--- config.mk ---
export PLATFORM = ihp-sg13g2
export DESIGN_NAME = mem_port_arbiter
export DESIGN_NICKNAME = d
export VERILOG_FILES = /design/src/rtl/mem_port_arbiter.sv
export SDC_FILE = /design/constraint.sdc
export NUM_CORES = 1
export LEC_CHECK = 0
export BUFFER_PORTS_ARGS = -buffer_cell sg13g2_buf_2
export CORE_MARGIN = 20
export CORE_UTILIZATION = 49
export CTS_CLUSTER_SIZE = 6
export DETAILED_ROUTE_END_ITERATION = 12
export GPL_ROUTABILITY_DRIVEN = 0
export PLACE_DENSITY = 0.83
export SYNTH_ARGS = -nofsm -noshare
export SYNTH_HDL_FRONTEND = slang
export SYNTH_SLANG_ARGS = --single-unit
--- constraint.sdc ---
create_clock -name i_clk -period 1.4 [get_ports i_clk]
set_input_delay 0.21 -clock i_clk [delete_from_list [all_inputs] [get_ports i_clk]]
set_output_delay 0.21 -clock i_clk [all_outputs]
set_load 0.02 [all_outputs]
--- src/rtl/mem_port_arbiter.sv ---
// Arbitrates one single-ported memory between the instruction-fetch and data ports.
// Data wins contention unless fetch has lost STARVE_MAX arbitrations in a row.
module mem_port_arbiter #(
    parameter int unsigned AW         = 64,
    parameter int unsigned DW         = 64,
    parameter int unsigned STARVE_MAX = 4
) (
    input  logic          i_clk,
    input  logic          i_rst,
    input  logic          i_if_req,
    input  logic [AW-1:0] i_if_addr,
    output logic          o_if_gnt,
    output logic          o_if_valid,
    output logic [31:0]   o_if_rdata,
    input  logic          i_ds_req,
    input  logic          i_ds_rw,
    input  logic [AW-1:0] i_ds_addr,
    input  logic [DW-1:0] i_ds_wdata,
    output logic          o_ds_gnt,
    output logic          o_ds_valid,
    output logic [DW-1:0] o_ds_rdata,
    output logic          o_mem_cs,
    output logic          o_mem_rw,
    output logic [AW-1:0] o_mem_addr,
    output logic [DW-1:0] o_mem_wdata,
    input  logic [DW-1:0] i_mem_rdata,
    input  logic          i_mem_ready,
    output logic          o_busy
);

    localparam int unsigned CW = $clog2(STARVE_MAX + 1);

    typedef enum logic [1:0] {
        IDLE   = 2'd0,
        IF_ACC = 2'd1,
        DS_ACC = 2'd2
    } state_t;

    state_t        state;
    logic [CW-1:0] starve_cnt;
    logic          starved;

    assign starved  = (starve_cnt == CW'(STARVE_MAX));
    assign o_mem_cs = (state != IDLE);
    assign o_busy   = (state != IDLE);

    // Grants depend only on state, requests and the starvation counter; gated off during reset.
    always_comb begin
        o_if_gnt = 1'b0;
        o_ds_gnt = 1'b0;
        if (i_rst && (state == IDLE)) begin
            if (i_ds_req && !(i_if_req && starved)) begin
                o_ds_gnt = 1'b1;
            end else if (i_if_req) begin
                o_if_gnt = 1'b1;
            end
        end
    end

    always_ff @(posedge i_clk or negedge i_rst) begin
        if (!i_rst) begin
            state       <= IDLE;
            starve_cnt  <= '0;
            o_if_valid  <= 1'b0;
            o_if_rdata  <= '0;
            o_ds_valid  <= 1'b0;
            o_ds_rdata  <= '0;
            o_mem_rw    <= 1'b0;
            o_mem_addr  <= '0;
            o_mem_wdata <= '0;
        end else begin
            o_if_valid <= 1'b0;
            o_ds_valid <= 1'b0;
            case (state)
                IDLE: begin
                    if (o_ds_gnt) begin
                        o_mem_addr  <= i_ds_addr;
                        o_mem_rw    <= i_ds_rw;
                        o_mem_wdata <= i_ds_wdata;
                        state       <= DS_ACC;
                        if (i_if_req && !starved) begin
                            starve_cnt <= starve_cnt + CW'(1);
                        end
                    end else if (o_if_gnt) begin
                        o_mem_addr  <= i_if_addr;
                        o_mem_rw    <= 1'b0;
                        o_mem_wdata <= '0;
                        starve_cnt  <= '0;
                        state       <= IF_ACC;
                    end
                end
                IF_ACC: begin
                    if (i_mem_ready) begin
                        // Select the 32-bit instruction word within the 64-bit memory beat.
                        o_if_rdata <= o_mem_addr[2] ? i_mem_rdata[63:32] : i_mem_rdata[31:0];
                        o_if_valid <= 1'b1;
                        state      <= IDLE;
                    end
                end
                DS_ACC: begin
                    if (i_mem_ready) begin
                        if (!o_mem_rw) begin
                            o_ds_rdata <= i_mem_rdata;
                        end
                        o_ds_valid <= 1'b1;
                        state      <= IDLE;
                    end
                end
                default: state <= IDLE;
            endcase
        end
    end

endmodule

--- ihp-sg13g2_excerpts/config.mk ---
# From ihp-sg13g2/config.mk (excerpt)
# A value set with ?= is a default, which the design's own settings replace.
export DONT_USE_CELLS += \
sg13g2_lgcp_1 \
sg13g2_sighold \
sg13g2_slgcp_1 \
sg13g2_dfrbp_2
export MIN_ROUTING_LAYER    ?= Metal2
export MAX_ROUTING_LAYER    ?= Metal5
--- ihp-sg13g2_excerpts/tech.lef ---
# From ihp-sg13g2/lef/sg13g2_tech.lef (excerpt)
LAYER Metal1
  TYPE ROUTING ;
  DIRECTION HORIZONTAL ;
  PITCH 0.42 ;
  WIDTH 0.16 ;
END Metal1
LAYER Metal2
  TYPE ROUTING ;
  DIRECTION VERTICAL ;
  PITCH 0.48 ;
  WIDTH 0.20 ;
END Metal2
LAYER Metal3
  TYPE ROUTING ;
  DIRECTION HORIZONTAL ;
  PITCH 0.42 ;
  WIDTH 0.20 ;
END Metal3
LAYER Metal4
  TYPE ROUTING ;
  DIRECTION VERTICAL ;
  PITCH 0.48 ;
  WIDTH 0.20 ;
END Metal4
LAYER Metal5
  TYPE ROUTING ;
  DIRECTION HORIZONTAL ;
  PITCH 0.42 ;
  WIDTH 0.20 ;
END Metal5
# From ihp-sg13g2/lef/sg13g2_stdcell.lef (excerpt)
SITE CoreSite
  CLASS CORE ;
  SIZE 0.48 BY 3.78 ;
END CoreSite
--- ihp-sg13g2_excerpts/setRC.tcl ---
# From ihp-sg13g2/setRC.tcl (excerpt)
# kohm/um and pF/um, for estimates until the routed wires are extracted.
set_layer_rc -layer Metal2 -resistance 2.53519E-03 -capacitance 1.69121E-04
set_layer_rc -layer Metal3 -resistance 1.54329E-03 -capacitance 1.82832E-04
set_layer_rc -layer Metal4 -resistance 6.31424E-04 -capacitance 1.66454E-04
set_layer_rc -layer Metal5 -resistance 6.84051E-04 -capacitance 8.57431E-05
set_wire_rc -signal -resistance 2.07259E-03 -capacitance 1.73072E-04
set_wire_rc -clock -resistance 2.48603E-03 -capacitance 1.44812E-04
--- ihp-sg13g2_excerpts/cells.lib ---
/* Parts of the Liberty data used for synthesis and timing (excerpt, values as in the source). It
   holds, for a selection of cell families, the type with the most total area after synthesis of run
   1. Some cells of the worst setup path after synthesis of run 1 are included. Delay tables are
   given for some arcs of that path. Further tables are examples, with their first few index points
   only. Other cells, attributes and tables are omitted. */
/* ihp-sg13g2/lib/sg13g2_stdcell_typ_1p20V_25C.lib */
library (sg13g2_stdcell_typ_1p20V_25C) {
  delay_model : table_lookup;
  capacitive_load_unit (1,pf);
  leakage_power_unit : "1pW";
  time_unit : "1ns";
  voltage_unit : "1V";
  input_threshold_pct_fall : 50;
  input_threshold_pct_rise : 50;
  nom_temperature : 25;
  nom_voltage : 1.2;
  output_threshold_pct_fall : 50;
  output_threshold_pct_rise : 50;
  slew_lower_threshold_pct_fall : 20;
  slew_lower_threshold_pct_rise : 20;
  slew_upper_threshold_pct_fall : 80;
  slew_upper_threshold_pct_rise : 80;
  operating_conditions (sg13g2_stdcell_typ_1p20V_25C) {
    process : 1;
    temperature : 25;
    voltage : 1.2;
  }
  power_lut_template (POWER_7x7ds1) {
    variable_1 : input_transition_time;
    variable_2 : total_output_net_capacitance;
  }
  lu_table_template (TIMING_DELAY_7x7ds1) {
    variable_1 : input_net_transition;
    variable_2 : total_output_net_capacitance;
  }
  power_lut_template (passive_POWER_7x1ds1) {
    variable_1 : input_transition_time;
  }
  cell (sg13g2_dfrbpq_1) {
    area : 48.9888;
    cell_leakage_power : 510.516;
    pin (Q) {
      direction : "output";
      function : "IQ";
    }
    pin (CLK) {
      direction : "input";
      capacitance : 0.00276968;
      internal_power () {
        rise_power (passive_POWER_7x1ds1) {
          index_1 ("0.0186, 0.0966, 0.174");
          values ( \
            "0.0110468, 0.0106605, 0.0106869" \
          );
        }
      }
    }
    pin (D) {
      direction : "input";
      capacitance : 0.00141962;
    }
    pin (RESET_B) {
      direction : "input";
      capacitance : 0.00508666;
    }
    ff (IQ,IQN) {
      clear : "RESET_B'";
      clocked_on : "CLK";
      next_state : "D";
    }
  }
  cell (sg13g2_inv_1) {
    area : 5.4432;
    pin (Y) {
      direction : "output";
      function : "!(A)";
      timing () {
        related_pin : "A";
        timing_sense : negative_unate;
        timing_type : combinational;
        cell_rise (TIMING_DELAY_7x7ds1) {
          index_1 ("0.0186, 0.0966, 0.174, 0.3294, 0.6408, 1.263, 2.5074");
          index_2 ("0.001, 0.0234, 0.039, 0.0648, 0.108, 0.18, 0.3");
          values ( \
            "0.0205647, 0.0848969, 0.128137, 0.199515, 0.318905, 0.518173, 0.849492", \
            "0.0398334, 0.127379, 0.172342, 0.243951, 0.363448, 0.563548, 0.894211", \
            "0.0494593, 0.16103, 0.211237, 0.285953, 0.405855, 0.604919, 0.93662", \
            "0.06145, 0.213087, 0.276414, 0.363301, 0.491278, 0.693125, 1.02497", \
            "0.0755205, 0.288689, 0.374069, 0.487653, 0.64212, 0.86334, 1.20383", \
            "0.0904964, 0.386189, 0.508826, 0.663145, 0.869187, 1.1435, 1.52963", \
            "0.103076, 0.507299, 0.680755, 0.904929, 1.19043, 1.56201, 2.05537" \
          );
        }
      }
    }
    pin (A) {
      direction : "input";
      capacitance : 0.00286745;
    }
  }
  cell (sg13g2_mux2_1) {
    area : 18.144;
    cell_leakage_power : 246.339;
    pin (X) {
      direction : "output";
      function : "(!S*A0)+(S*A1)";
    }
    pin (A0) {
      direction : "input";
      capacitance : 0.00278055;
    }
    pin (A1) {
      direction : "input";
      capacitance : 0.00288461;
    }
    pin (S) {
      direction : "input";
      capacitance : 0.00505031;
    }
  }
  cell (sg13g2_nor3_1) {
    area : 9.072;
    cell_leakage_power : 95.0841;
    pin (Y) {
      direction : "output";
      function : "!(A+B+C)";
      internal_power () {
        related_pin : "C";
        rise_power (POWER_7x7ds1) {
          index_1 ("0.0186, 0.0966, 0.174");
          index_2 ("0.001, 0.0234");
          values ( \
            "0.00333837, 0.00370559", \
            "0.00318666, 0.00346449", \
            "0.00331901, 0.00340182" \
          );
        }
      }
    }
    pin (A) {
      direction : "input";
      capacitance : 0.00301098;
    }
    pin (B) {
      direction : "input";
      capacitance : 0.00302226;
    }
    pin (C) {
      direction : "input";
      capacitance : 0.00289876;
    }
  }
  cell (sg13g2_o21ai_1) {
    area : 9.072;
    cell_leakage_power : 126.64;
    pin (Y) {
      direction : "output";
      function : "!((A1+A2)*B1)";
    }
    pin (A1) {
      direction : "input";
      capacitance : 0.00337155;
    }
    pin (A2) {
      direction : "input";
      capacitance : 0.0033406;
    }
    pin (B1) {
      direction : "input";
      capacitance : 0.00320963;
    }
  }
  cell (sg13g2_or2_1) {
    area : 9.072;
    pin (X) {
      direction : "output";
      function : "(A+B)";
      timing () {
        related_pin : "B";
        timing_sense : positive_unate;
        timing_type : combinational;
        cell_fall (TIMING_DELAY_7x7ds1) {
          index_1 ("0.0186, 0.0966, 0.174, 0.3294, 0.6408, 1.263, 2.5074");
          index_2 ("0.001, 0.0234, 0.039, 0.0648, 0.108, 0.18, 0.3");
          values ( \
            "0.0860163, 0.150795, 0.186651, 0.244755, 0.340859, 0.500857, 0.767174", \
            "0.117977, 0.183621, 0.219802, 0.277703, 0.373874, 0.533891, 0.800031", \
            "0.140645, 0.207804, 0.244218, 0.302437, 0.398807, 0.558768, 0.825166", \
            "0.173712, 0.24389, 0.280525, 0.338969, 0.435678, 0.595908, 0.862273", \
            "0.219241, 0.296161, 0.333912, 0.39195, 0.488291, 0.648049, 0.914875", \
            "0.278542, 0.368128, 0.406942, 0.465618, 0.561354, 0.720658, 0.987016", \
            "0.355177, 0.464747, 0.507278, 0.568846, 0.667107, 0.827075, 1.09223" \
          );
        }
      }
    }
    pin (A) {
      direction : "input";
      capacitance : 0.00246875;
    }
    pin (B) {
      direction : "input";
      capacitance : 0.00229712;
    }
  }
}
* Cells and area after synthesis of run 1, for the excerpt's cell types
Instances and area:
- dfrbpq_1 | number 232, total area 11365.4 um^2
- nor3_1 | number 194, total area 1760.0 um^2
- mux2_1 | number 64, total area 1161.2 um^2
- o21ai_1 | number 101, total area 916.3 um^2
- inv_1 | number 72, total area 391.9 um^2
- or2_1 | number 2, total area 18.1 um^2
- other types (19) | number 328, total area 2863.1 um^2
- all cells | number 993, total area 18476.0 um^2

* Worst setup path after synthesis of run 1, arc by arc
No wires, ideal clock.
Launch: path type input -> output, input arrival 0.2100 ns
Arc by arc:
- and2_1 | arc B->X, edges fall->fall, slew at the input 0.0000 ns, load 0.0057 pF, cell delay 0.0647 ns
- a21o_1 | arc A2->X, edges fall->fall, slew at the input 0.0294 ns, load 0.0036 pF, cell delay 0.1122 ns
- buf_4 | arc A->X, edges fall->fall, slew at the input 0.0293 ns, load 0.0151 pF, cell delay 0.0774 ns
- or2_1 | arc B->X, edges fall->fall, slew at the input 0.0270 ns, load 0.0036 pF, cell delay 0.0968 ns
- buf_4 | arc A->X, edges fall->fall, slew at the input 0.0298 ns, load 0.0171 pF, cell delay 0.0790 ns
- buf_8 | arc A->X, edges fall->fall, slew at the input 0.0285 ns, load 0.0473 pF, cell delay 0.0841 ns
- buf_8 | arc A->X, edges fall->fall, slew at the input 0.0334 ns, load 0.0312 pF, cell delay 0.0807 ns
- inv_1 | arc A->Y, edges fall->rise, slew at the input 0.0277 ns, load 0.0200 pF, cell delay 0.0797 ns
At the end point: arrival 0.8846 ns, required time 1.1900 ns, slack 0.3054 ns

==> results_tabular.tex, run 1 <==
\begin{tabular}{lr}
\hline
Metric & Value \\
\hline
\multicolumn{2}{l}{\textbf{Global route}} \\
\quad Overflow left after global routing & 0 \\
\quad Via count of the first global-routing pass & 9920 \\
\quad Global-route usage over all layers & 0.124 \\
\quad Largest net degree at the start of global routing & 9 \\
\quad Antenna violations before repair & 0 \\
\quad Global-route wire length before repair & 77000 um \\
\multicolumn{2}{l}{\textbf{Critical path}} \\
\quad Worst setup path endpoint & o\_ds\_gnt \\
\quad Setup slack, reg-to-reg & 0.15 ns \\
\quad Setup CP Type & register to output pin \\
\quad Worst setup path startpoint & starve\_cnt[1]\$\_DFFE\_PN0P\_ \\
\quad Required @ worst endpoint & 1.19 ns \\
\quad Top fanout value on the critical path & 8 \\
\quad Reg2Reg Launch Point & state[1]\$\_DFFE\_PN0P\_ \\
\quad CP Capture Type & output pin \\
\quad Worst Reg2Reg Path Length in Cells & 7 \\
\quad Slowest stage delay, CP & 0.23 ns \\
\quad CP max stage cell & dfrbpq\_1 \\
\quad Element type at the critical path start & register \\
\quad Cells traversed along the worst timing path & nor2\_2 -> a21o\_1 -> or2\_1 -> buf\_8 -> inv\_1 -> buf\_4 \\
\quad Reg2Reg Capture Point & o\_mem\_addr[17]\$\_DFFE\_PN0P\_ \\
\quad Arrival time worst endpoint & 1.11 ns \\
\multicolumn{2}{l}{\textbf{STA}} \\
\quad Hold slack final & 0.0850 ns \\
\quad Final Max Slew Viols & 0 \\
\quad Post-route minimum period & 1.32 ns \\
\quad Final period util & 0.941 \\
\quad Max-fanout violation count & 0 \\
\quad Measured slew at the worst slew-check pin & 0.252 ns \\
\quad Max-Slew Margin vs Limit & 0.899 \\
\quad Count of endpoints failing setup in the final report & 0 \\
\quad Setup Skew & 0.00980 ns \\
\quad Number of hold violations in the final report & 0 \\
\quad Maximum clock frequency & 759 MHz \\
\quad Accumulated negative setup slack & 0 ns \\
\quad Final critical-path setup slack & 0.0828 ns \\
\multicolumn{2}{l}{\textbf{Power}} \\
\quad Sequential cell fraction of total power & 0.494 \\
\quad Static power due to leakage & 912 nW \\
\quad Power share of the combinational group & 0.262 \\
\quad Net load switching power & 7.41 mW \\
\quad Post-route total power & 27.6 mW \\
\quad Total power divided by cell area & 1080 nW/um\^{}2 \\
\quad Highest ir drop seen on vdd & 16.0 mV \\
\quad Internal power component & 20.2 mW \\
\quad Portion of total power attributed to the clock network & 0.244 \\
\quad Sw Share & 0.269 \\
\multicolumn{2}{l}{\textbf{Drt}} \\
\quad Number of design-rule violations left by the first detailed-router iteration & 631 \\
\quad Number of remaining DRC errors & 0 \\
\quad Total number of vias & 9551 \\
\quad Routed len/inst & 32.7 um \\
\quad Post-DRT Antenna Nets & 0 \\
\quad Number of iterations in the first detailed-routing pass & 5 \\
\quad Routed Wire Length & 53300 um \\
\quad Average vias per placed instance & 5.85 \\
\multicolumn{2}{l}{\textbf{Synthesis}} \\
\quad Library cell with the largest summed area after synthesis & dfrbpq\_1 \\
\quad Top post-synthesis cells by count & dfrbpq\_1 (232), nor3\_1 (194), o21ai\_1 (101), nand2\_1 (100), inv\_1 (72) \\
\quad Sequential area share after synthesis & 0.615 \\
\quad Number of nets in the synthesized netlist & 1255 \\
\quad Number of flip-flops and latches in the synthesized netlist & 232 \\
\quad Total standard cell area after synthesis & 18500 sq um \\
\quad Most common cell in the netlist & dfrbpq\_1 \\
\quad Fraction of post-synthesis cell area in the top cell type by area & 0.615 \\
\quad Distinct cells, synth & 25 \\
\quad Synth warnings & 1 \\
\quad Cells after Synth & 993 \\
\quad Most used flip-flop cell after synthesis & dfrbpq\_1 \\
\quad Ranking of synthesized cells by area & dfrbpq\_1 (62\%), nor3\_1 (9.5\%), mux2\_1 (6.3\%) \\
\quad Avg Synthesized Cell Area & 18.6 sq um \\
\multicolumn{2}{l}{\textbf{Run}} \\
\quad Max-cap check violation count & 0 \\
\multicolumn{2}{l}{\textbf{Floorplan}} \\
\quad FP Rows & 50 \\
\quad Initial Utilization & 0.504 \\
\quad Core region area & 36700 sq um \\
\quad Vert. Die Dim & 234 um \\
\quad Tapcells inserted & 0 \\
\quad I/O Pins & 493 \\
\quad Die span in x & 234 um \\
\quad Total Die Area & 54800 sq um \\
\multicolumn{2}{l}{\textbf{Clocking}} \\
\quad Clock-pin slew reported for the worst setup and hold paths after clock tree synthesis & 0.02 ns \\
\quad H-tree depth & 3 \\
\quad Buffers from clock root to sink, at most & 3 \\
\quad Sinks on the clock net & 232 \\
\quad Clock latency reported for the late side of the worst-skew pair & 0.30 ns \\
\quad Clock Root Buffer & buf\_8 \\
\quad Hold Buf Count CTS & 0 \\
\quad CTS buffer count & 48 \\
\quad Clock tree from TritonCTS & built \\
\multicolumn{2}{l}{\textbf{Cells and area}} \\
\quad Syn-to-layout area delta & 38.8\% \\
\quad Antenna fix cells & 0 \\
\quad Finished Cell Area & 25700 sq um \\
\quad Post-layout util & 0.700 \\
\quad Share of final-layout standard cells stronger than drive strength 1 & 0.356 \\
\quad Non-filler instance count after layout & 1632 \\
\quad Final layout net count & 1894 \\
\quad Number of fill cells & 1608 \\
\multicolumn{2}{l}{\textbf{Place}} \\
\quad DP Worst Slack & 0.173 ns \\
\quad Buffers added on ports & 492 \\
\quad Number of placed instances, taps included & 1578 \\
\quad Total cell area at the placement stage & 23600 sq um \\
\quad Estimated wirelength of the detail-placed design & 43400 um \\
\multicolumn{2}{l}{\textbf{Status}} \\
\quad Result of the run & finished, final reports clean \\
\multicolumn{2}{l}{\textbf{Min path}} \\
\quad HP Class & primary input to register \\
\hline
\end{tabular}
area by class of cell:
class / count / area, sq um / share of cell area
Clock buffer: 49 / 2030 / 0.0790
Timing Repair Buffer: 667 / 6000 / 0.234
Clock inverter: 1 / 7.26 / 0.000283
Sequential cell: 232 / 11400 / 0.443
Inverter: 72 / 392 / 0.0153
Multi-Input combinational cell: 611 / 5860 / 0.228
worst min-delay path by stage:
stage	start	end	slack, ns	depth (start not counted)
2_1_floorplan	state[1]$_DFFE_PN0P_	state[0]$_DFFE_PN0P_	0.26	1
3_3_place_gp	o_mem_wdata[60]$_DFFE_PN0P_	o_mem_wdata[60]$_DFFE_PN0P_	0.27	2
3_5_place_dp	o_if_rdata[8]$_DFFE_PN0P_	o_if_rdata[8]$_DFFE_PN0P_	0.27	2
4_1_cts	i_ds_wdata[21]	o_mem_wdata[21]$_DFFE_PN0P_	0.06	3
5_1_grt	i_ds_wdata[21]	o_mem_wdata[21]$_DFFE_PN0P_	0.06	3
6_report	i_ds_wdata[21]	o_mem_wdata[21]$_DFFE_PN0P_	0.08	3
logic make-up (layout without fill, tap and decap cells):
group                  Yosys count  after routing  share of synthesized area
AOI/OAI and AO/OA              136            136                     0.0673
DFF                            232            232                      0.615
muxes                           64             64                     0.0628
and+or+nand+nor                411            411                      0.187
buffers and inverters          150            789                     0.0680
registers in the layout (all words and copies together), names as in the netlist:
register,flops
o_mem_wdata,64
o_mem_addr,64
state,2
o_ds_valid,1
starve_cnt,3
o_mem_rw,1
o_if_rdata,32
o_ds_rdata,64
o_if_valid,1
critical path: cells and delay by family (launching register included):
kind | cells | cell delay (ns)
flops | 1 | 0.23
simple gates | 2 | 0.22
compound gates | 1 | 0.12
buf+inv | 3 | 0.25
cell usage in the layout, fill, tap and decap left out, types with 2 or more instances in the layout:
cell type and instances:
buf_16 40, a21o_1 2, nor2_2 2, nor2b_1 34, dfrbpq_2 3, buf_4 9, inv_1 72, buf_1 142
buf_8 20, mux2_1 64, or2_1 2, nand3_1 3, o21ai_1 101, dfrbpq_1 229, nor2_1 66, nand2_1 100
nor3_1 194, a21oi_1 32, nand4_1 3, nand2b_1 2, buf_2 505
metal layers:
layer,part of all wire,GRT usage,routed length (um)
Metal5,0.000056,0,3
Metal4,0.032,0.00312,1710
Metal3,0.46,0.205,24800
Metal2,0.50,0.300,26800
power by group through the flow:
| stage | sequential, mW | clock [mW] | combinational (mW) |
|---|---|---|---|
| final | 13.6 | 6.73 | 7.24 |
| after CTS | 13.6 | 6.75 | 7.23 |
| after detailed placement | 13.6 | 0 | 7.18 |
| after global routing | 13.8 | 7.00 | 7.74 |
| after floorplan | 14.9 | 0 | 2.30 |
| after global placement | 13.6 | 0 | 6.99 |
what timing repair did:
item                                    4_1_cts  5_1_grt
hold endpoints to repair                      0        0
cloned                                        0        0
pin swaps                                     1        4
endpoints found under the setup margin        1        2
setup buffers                                 0        4
gates resized for setup                       1        5
(Power assumes the default switching activity.)
==> run 2: changes to the inputs <==
Settings changed: BUFFER_PORTS_ARGS -buffer_cell sg13g2_buf_2 to not set, CORE_UTILIZATION 49 to 60, DONT_BUFFER_PORTS set to 1, PLACE_DENSITY 0.83 to 0.8.
==> run 2 against run 1 <==
Via count fell by 19%. Sequential share of layout area up 9.3 points. Worst setup slack improved by 0.0064 ns. Clock skew increased by 0.0038 ns. Core utilization is 1.2 points higher. Non-clock buffer count is 523 lower. Global-route usage rose by 0.17 points. Critical path type unchanged. Largest power group unchanged.
==> results_tabular.tex, run 2 (same netlist as run 1, synthesis figures left out) <==
\begin{tabular}{lr}
\hline
Metric & Value \\
\hline
\multicolumn{2}{l}{\textbf{Critical path}} \\
\quad Cells traversed along the worst timing path & nor2\_2 -> a21o\_1 -> or2\_1 -> buf\_8 -> inv\_1 -> buf\_4 \\
\quad Setup CP Type & register to output pin \\
\quad CP Capture Type & output pin \\
\quad Arrival time worst endpoint & 1.10 ns (about the same) \\
\quad Element type at the critical path start & register \\
\quad Slowest stage delay, CP & 0.22 ns (about the same) \\
\quad CP max stage cell & dfrbpq\_2 \\
\quad Top fanout value on the critical path & 8 (unchanged) \\
\quad Required @ worst endpoint & 1.19 ns (about the same) \\
\multicolumn{2}{l}{\textbf{Cells and area}} \\
\quad Area of the multi-input gates & 5860 sq um (+0.12\%) \\
\quad Finished Cell Area & 21200 sq um (-17\%) \\
\quad Syn-to-layout area delta & 14.8\% \\
\quad Most frequent cells in the layout & dfrbpq\_1 (227), nor3\_1 (193), o21ai\_1 (101), nand2\_1 (100), buf\_1 (85) \\
\quad Share of final-layout standard cells stronger than drive strength 1 & 0.0974 (-0.259) \\
\quad Largest registers & o\_ds\_rdata (64), o\_mem\_addr (64), o\_mem\_wdata (64) \\
\quad Commonest non-fill, non-tap cell in the layout & dfrbpq\_1 \\
\quad Sequential cell area in the final layout & 11400 sq um (about the same) \\
\quad Number of fill cells & 1189 (-26\%) \\
\quad Final layout net count & 1371 (-28\%) \\
\quad Non-filler instance count after layout & 1109 (-32\%) \\
\quad Antenna fix cells & 0 (unchanged) \\
\multicolumn{2}{l}{\textbf{Global route}} \\
\quad Antenna violations before repair & 0 (unchanged) \\
\quad Overflow left after global routing & 0 (unchanged) \\
\quad Metal2 layer usage reported by global route & 0.304 (+0.00453) \\
\quad Most congested layer reported by global routing & Metal2 \\
\quad Metal3 routing resource usage after global routing & 0.207 (+0.00227) \\
\quad Global-route usage over all layers & 0.126 (+0.00168) \\
\quad Via count of the first global-routing pass & 7492 (-24\%) \\
\quad Global-route wire length before repair & 64000 um (-17\%) \\
\quad Largest net degree at the start of global routing & 238 (+229) \\
\quad GR Layer Usage Metal4 & 0.00288 (-0.000242) \\
\multicolumn{2}{l}{\textbf{Drt}} \\
\quad Number of remaining DRC errors & 0 (unchanged) \\
\quad Post-DRT Antenna Nets & 0 (unchanged) \\
\quad Routed Wire Length & 46300 um (-13\%) \\
\quad Number of iterations in the first detailed-routing pass & 4 (-1) \\
\quad Number of design-rule violations left by the first detailed-router iteration & 375 (-41\%) \\
\quad Routed len/inst & 41.8 um (+28\%) \\
\quad Total number of vias & 7731 (-19\%) \\
\quad Average vias per placed instance & 6.97 (+19\%) \\
\multicolumn{2}{l}{\textbf{Power}} \\
\quad Highest ir drop seen on vdd & 20.7 mV (+29\%) \\
\quad Post-route total power & 25.5 mW (-7.6\%) \\
\quad Static power due to leakage & 722 nW (-21\%) \\
\quad Total power divided by cell area & 1200 nW/um\^{}2 (+12\%) \\
\multicolumn{2}{l}{\textbf{Floorplan}} \\
\quad Total Die Area & 46400 sq um (-15\%) \\
\quad Vert. Die Dim & 215 um (-8.0\%) \\
\quad Die span in x & 215 um (-8.0\%) \\
\quad Tapcells inserted & 0 (unchanged) \\
\quad Core region area & 29800 sq um (-19\%) \\
\quad Initial Utilization & 0.620 (+0.116) \\
\quad I/O Pins & 493 (unchanged) \\
\quad FP Rows & 45 (-10\%) \\
\multicolumn{2}{l}{\textbf{STA}} \\
\quad Unrepaired setup endpoints after global routing & false \\
\quad Final critical-path setup slack & 0.0891 ns (+0.00639 ns) \\
\quad Max-fanout violation count & 0 (unchanged) \\
\quad Post-route minimum period & 1.31 ns (-0.00639 ns) \\
\quad Final Max Slew Viols & 0 (unchanged) \\
\quad Max-Slew Margin vs Limit & 0.871 (-0.0289) \\
\quad Measured slew at the worst slew-check pin & 0.325 ns (+0.0726 ns) \\
\quad Number of hold violations in the final report & 0 (unchanged) \\
\quad Setup Skew & 0.0136 ns (+0.00381 ns) \\
\quad Accumulated negative setup slack & 0 ns (unchanged) \\
\quad Count of endpoints failing setup in the final report & 0 (unchanged) \\
\quad Final period util & 0.936 (-0.00457) \\
\quad Maximum clock frequency & 763 MHz (+0.49\%) \\
\multicolumn{2}{l}{\textbf{Place}} \\
\quad Buffers added on ports & 0 (-100\%) \\
\quad Number of placed instances, taps included & 1046 (-34\%) \\
\quad DP Worst Slack & 0.0590 ns (-0.114 ns) \\
\quad Estimated wirelength of the detail-placed design & 36000 um (-17\%) \\
\quad Total cell area at the placement stage & 19000 sq um (-19\%) \\
\multicolumn{2}{l}{\textbf{Clocking}} \\
\quad Sinks on the clock net & 232 (unchanged) \\
\quad Clock Root Buffer & buf\_8 \\
\quad CTS buffer count & 48 (unchanged) \\
\quad H-tree depth & 3 (unchanged) \\
\quad Buffers from clock root to sink, at most & 3 (unchanged) \\
\quad Clock tree from TritonCTS & built \\
\quad Clock-pin slew reported for the worst setup and hold paths after clock tree synthesis & 0.02 ns (about the same) \\
\quad Clock latency reported for the late side of the worst-skew pair & 0.30 ns (about the same) \\
\multicolumn{2}{l}{\textbf{Min path}} \\
\quad HP Class & primary input to register \\
\multicolumn{2}{l}{\textbf{Run}} \\
\quad Max-cap check violation count & 0 (unchanged) \\
\multicolumn{2}{l}{\textbf{Status}} \\
\quad Result of the run & finished, final reports clean \\
\hline
\end{tabular}
-- run 2: changes by cell type in the layout (fill, tap and decap cells not counted), sizes merged --
cell         change
buf            -533
dlygate4sd3     +10
-- run 2: area by class of cell --
cell class | count | share of cell area
flip-flops and latches | 232 | 0.536
multi-input cells | 611 | 0.276
clock buffers | 49 | 0.0955
repair buffers | 144 | 0.0733
inverters | 72 | 0.0185
clock inverters | 1 | 0.000342
-- run 2: path summary, 6_finish.rpt --
path                                           start                     endpoint  slack (ns)  depth (start not counted)
hold reg to reg                 state[1]$_DFFE_PN0P_         state[0]$_DFFE_PN0P_        0.27                          1
hold / removal                        i_ds_wdata[54]  o_mem_wdata[54]$_DFFE_PN0P_        0.02                          2
setup / recovery           starve_cnt[0]$_DFFE_PN0P_                     o_ds_gnt        0.09                          6
max in group asynchronous                      i_rst   o_ds_rdata[41]$_DFFE_PN0P_        1.18                          0
setup reg to reg                state[0]$_DFFE_PN0P_   o_mem_addr[36]$_DFFE_PN0P_        0.15                          7
min in group asynchronous                      i_rst   o_mem_addr[32]$_DFFE_PN0P_        0.03                          0
-- run 2: critical path, delay by kind of cell, from the launching register on --
family	cells	cell delay, ns
flip-flops	1	0.22
buffers and inverters	3	0.24
AO/OA/AOI/OAI	1	0.15
AND/OR/NAND/NOR	2	0.18
-- run 2: stage by stage --
step                hold WS, ns   util
floorplan                 0.260      -
global placement          0.278  0.637
detailed placement        0.281  0.637
CTS                    0.000776  0.708
global route           0.000118  0.712
finish                   0.0226  0.712
-- run 2: repair_timing --
action	in CTS	in global routing
pin swaps	1	3
setup endpoints to repair	1	49
hold endpoints to repair	4	6
resized for setup	0	6
hold buffers	4	6
setup buffers	2	1
-- run 2: report_power, final --
part | internal [mW] | total [mW] | switching, mW
Combinational | 1.57 | 3.11 | 1.54
Sequential | 12.6 | 15.7 | 3.10
Clock | 4.60 | 6.68 | 2.07
Total | 18.8 | 25.5 | 6.72
-- run 2: routing by layer --
metal   wire (um)  up-vias
Metal4       1740        0
Metal2      23000     3733
Metal3      21600      248
Metal5          0        -
Metal1          -     3750
==> run 3: changes to the inputs <==
Settings changed: CELL_PAD_IN_SITES_DETAIL_PLACEMENT set to 0, CELL_PAD_IN_SITES_GLOBAL_PLACEMENT set to 1, CORE_UTILIZATION 60 to 47, PLACE_DENSITY 0.8 to not set, PLACE_DENSITY_LB_ADDON set to 0.1.
==> run 3 against run 2 <==
Clock power is essentially flat. Non-clock buffer count is 17 higher. Largest power group unchanged. Global-route usage down 1.9 points. Power decreased by 0.10%. Register-to-register slack lost 0.05 ns. Core utilization down 15 points. Routed wire length increased by 3.7%. Count of clock-buffer cells in the layout did not move. Highest routed layer is now Metal5. Die area increased by 22%. Flip-flop and latch count is the same. Worst setup slack better by 0.00081 ns.
==> results_tabular.tex, run 3 (same netlist as run 1, synthesis figures left out) <==
\begin{tabular}{lr}
\hline
Metric & Value \\
\hline
\multicolumn{2}{l}{\textbf{Critical path}} \\
\quad Worst path buffer plus inverter count & 3 (unchanged) \\
\quad Worst setup path endpoint & o\_ds\_gnt \\
\quad Element type at the critical path start & register \\
\quad Setup CP Type & register to output pin \\
\quad Required @ worst endpoint & 1.19 ns (about the same) \\
\quad Top fanout value on the critical path & 8 (unchanged) \\
\quad CP max stage cell & dfrbpq\_2 \\
\quad Arrival time worst endpoint & 1.10 ns (about the same) \\
\quad Setup slack, reg-to-reg & 0.10 ns (-0.05 ns) \\
\quad Cells traversed along the worst timing path & and2\_1 -> a21o\_2 -> or2\_1 -> buf\_8 -> inv\_1 -> buf\_4 \\
\quad Slowest stage delay, CP & 0.20 ns (-0.02 ns) \\
\quad Cell class contributing the biggest share of worst-path delay & buffers and inverters \\
\quad Worst setup path startpoint & starve\_cnt[2]\$\_DFFE\_PN0P\_ \\
\quad Reg2Reg Launch Point & starve\_cnt[2]\$\_DFFE\_PN0P\_ \\
\quad Worst Reg2Reg Path Length in Cells & 8 (+1) \\
\quad CP Capture Type & output pin \\
\quad Total number of cells along the worst setup path & 6 (unchanged) \\
\quad Reg2Reg Capture Point & o\_mem\_addr[19]\$\_DFFE\_PN0P\_ \\
\multicolumn{2}{l}{\textbf{Clocking}} \\
\quad Clock latency reported for the late side of the worst-skew pair & 0.30 ns (about the same) \\
\quad Buffers from clock root to sink, at most & 3 (unchanged) \\
\quad CTS buffer count & 48 (unchanged) \\
\quad Clock tree from TritonCTS & built \\
\quad Clock Root Buffer & buf\_8 \\
\quad Sinks on the clock net & 232 (unchanged) \\
\quad Clock-pin slew reported for the worst setup and hold paths after clock tree synthesis & 0.02 ns (about the same) \\
\quad H-tree depth & 3 (unchanged) \\
\multicolumn{2}{l}{\textbf{Place}} \\
\quad Buffers added on ports & 0 (unchanged) \\
\quad DP Worst Slack & -0.175 ns (-0.235 ns) \\
\quad Estimated wirelength of the detail-placed design & 38600 um (+7.1\%) \\
\multicolumn{2}{l}{\textbf{STA}} \\
\quad Setup Skew & 0.00682 ns (-0.00679 ns) \\
\quad Accumulated negative setup slack & 0 ns (unchanged) \\
\quad Final critical-path setup slack & 0.0900 ns (+0.000805 ns) \\
\quad Final period util & 0.936 (about the same) \\
\quad Post-route minimum period & 1.31 ns (-0.000805 ns) \\
\quad Number of hold violations in the final report & 0 (unchanged) \\
\quad Max-Slew Margin vs Limit & 0.906 (+0.0359) \\
\quad Final Max Slew Viols & 0 (unchanged) \\
\quad Max-fanout violation count & 0 (unchanged) \\
\quad Measured slew at the worst slew-check pin & 0.235 ns (-0.0901 ns) \\
\quad Maximum clock frequency & 763 MHz (about the same) \\
\quad Count of endpoints failing setup in the final report & 0 (unchanged) \\
\multicolumn{2}{l}{\textbf{Floorplan}} \\
\quad FP Rows & 51 (+13\%) \\
\quad I/O Pins & 493 (unchanged) \\
\quad Total Die Area & 56800 sq um (+22\%) \\
\quad Initial Utilization & 0.485 (-0.135) \\
\quad Tapcells inserted & 0 (unchanged) \\
\quad Die span in x & 238 um (+11\%) \\
\quad Vert. Die Dim & 238 um (+11\%) \\
\quad Core region area & 38100 sq um (+28\%) \\
\multicolumn{2}{l}{\textbf{Power}} \\
\quad Post-route total power & 25.5 mW (-0.10\%) \\
\quad Total power divided by cell area & 1190 nW/um\^{}2 (-0.67\%) \\
\quad Static power due to leakage & 1210 nW (+68\%) \\
\quad Highest ir drop seen on vdd & 19.7 mV (-4.8\%) \\
\multicolumn{2}{l}{\textbf{Global route}} \\
\quad GR Layer Usage Metal4 & 0.00144 (-0.00144) \\
\quad Via count of the first global-routing pass & 7721 (+3.1\%) \\
\quad Global-route wire length before repair & 67600 um (+5.7\%) \\
\quad Metal2 layer usage reported by global route & 0.255 (-0.0494) \\
\quad Metal3 routing resource usage after global routing & 0.181 (-0.0262) \\
\quad Overflow left after global routing & 0 (unchanged) \\
\quad Global-route usage over all layers & 0.107 (-0.0186) \\
\quad Largest net degree at the start of global routing & 238 (unchanged) \\
\quad Antenna violations before repair & 0 (unchanged) \\
\quad Most congested layer reported by global routing & Metal2 \\
\multicolumn{2}{l}{\textbf{Cells and area}} \\
\quad Final layout net count & 1388 (+1.2\%) \\
\quad Area of the multi-input gates & 5860 sq um (about the same) \\
\quad Post-layout util & 0.560 (-0.152) \\
\quad Largest registers & o\_ds\_rdata (64), o\_mem\_addr (64), o\_mem\_wdata (64) \\
\quad Sequential cell area in the final layout & 11400 sq um (about the same) \\
\quad Antenna fix cells & 0 (unchanged) \\
\quad Number of fill cells & 1956 (+65\%) \\
\quad Commonest non-fill, non-tap cell in the layout & dfrbpq\_1 \\
\quad Share of final-layout standard cells stronger than drive strength 1 & 0.0924 (-0.00502) \\
\quad Syn-to-layout area delta & 15.5\% \\
\quad Most frequent cells in the layout & dfrbpq\_1 (228), nor3\_1 (193), o21ai\_1 (101), nand2\_1 (100), buf\_1 (93) \\
\multicolumn{2}{l}{\textbf{Drt}} \\
\quad Post-DRT Antenna Nets & 0 (unchanged) \\
\quad Routed Wire Length & 48000 um (+3.7\%) \\
\quad Total number of vias & 7633 (-1.3\%) \\
\quad Number of remaining DRC errors & 0 (unchanged) \\
\quad Number of design-rule violations left by the first detailed-router iteration & 537 (+43\%) \\
\quad Routed len/inst & 42.7 um (+2.1\%) \\
\quad Number of iterations in the first detailed-routing pass & 5 (+1) \\
\quad Average vias per placed instance & 6.78 (-2.8\%) \\
\multicolumn{2}{l}{\textbf{Min path}} \\
\quad HP Class & primary input to asynchronous set/reset pin \\
\multicolumn{2}{l}{\textbf{Run}} \\
\quad Max-cap check violation count & 0 (unchanged) \\
\multicolumn{2}{l}{\textbf{Status}} \\
\quad Result of the run & finished, final reports clean \\
\hline
\end{tabular}
-- run 3: cell type report --
class	instances	area share
sequential	232	0.533
multi-input combinational	611	0.275
clock buffer	49	0.0950
timing repair buffer	161	0.0786
inverter	72	0.0184
clock inverter	1	0.000340
-- run 3: worst min path at each step --
stage	cells past startpoint	startpoint	to	slack, ns
3_5_place_dp	1	state[1]$_DFFE_PN0P_	state[0]$_DFFE_PN0P_	0.28
6_report	0	i_rst	o_mem_addr[27]$_DFFE_PN0P_	0.02
3_3_place_gp	1	state[1]$_DFFE_PN0P_	state[0]$_DFFE_PN0P_	0.27
4_1_cts	2	i_ds_wdata[7]	o_mem_wdata[7]$_DFFE_PN0P_	0.00007
5_1_grt	1	i_mem_rdata[0]	o_ds_rdata[0]$_DFFE_PN0P_	0.0003
2_1_floorplan	1	state[1]$_DFFE_PN0P_	state[0]$_DFFE_PN0P_	0.26
-- run 3: routing by layer --
metal	wire, um	share of wire	vias up
Metal5	4	0.000083	-
Metal4	922	0.019	2
Metal3	22700	0.47	157
Metal2	24400	0.51	3689
Metal1	-	-	3785
-- run 3: through the flow --
step           hold WS [ns]  cell area, sq um  std cells
2_1_floorplan         0.260             18500        993
3_3_place_gp          0.273             18800       1045
3_5_place_dp          0.285             18800       1045
4_1_cts           0.0000719             21000       1104
5_1_grt            0.000321             21300       1126
6_report             0.0204             21300       1126
-- run 3: repair_timing --
action / in CTS / in global routing
setup buffers: 2 / 6
endpoints found under the hold margin: 7 / 16
setup endpoints to repair: 2 / 22
gates resized for setup: 5 / 6
pin swaps: 0 / 4
cloned: 0 / 0
hold buffers: 7 / 16
-- run 3: power by group --
part	switching (mW)	internal, mW
Combinational	1.51	1.53
Clock	2.11	4.60
Sequential	3.11	12.6
Total	6.73	18.7
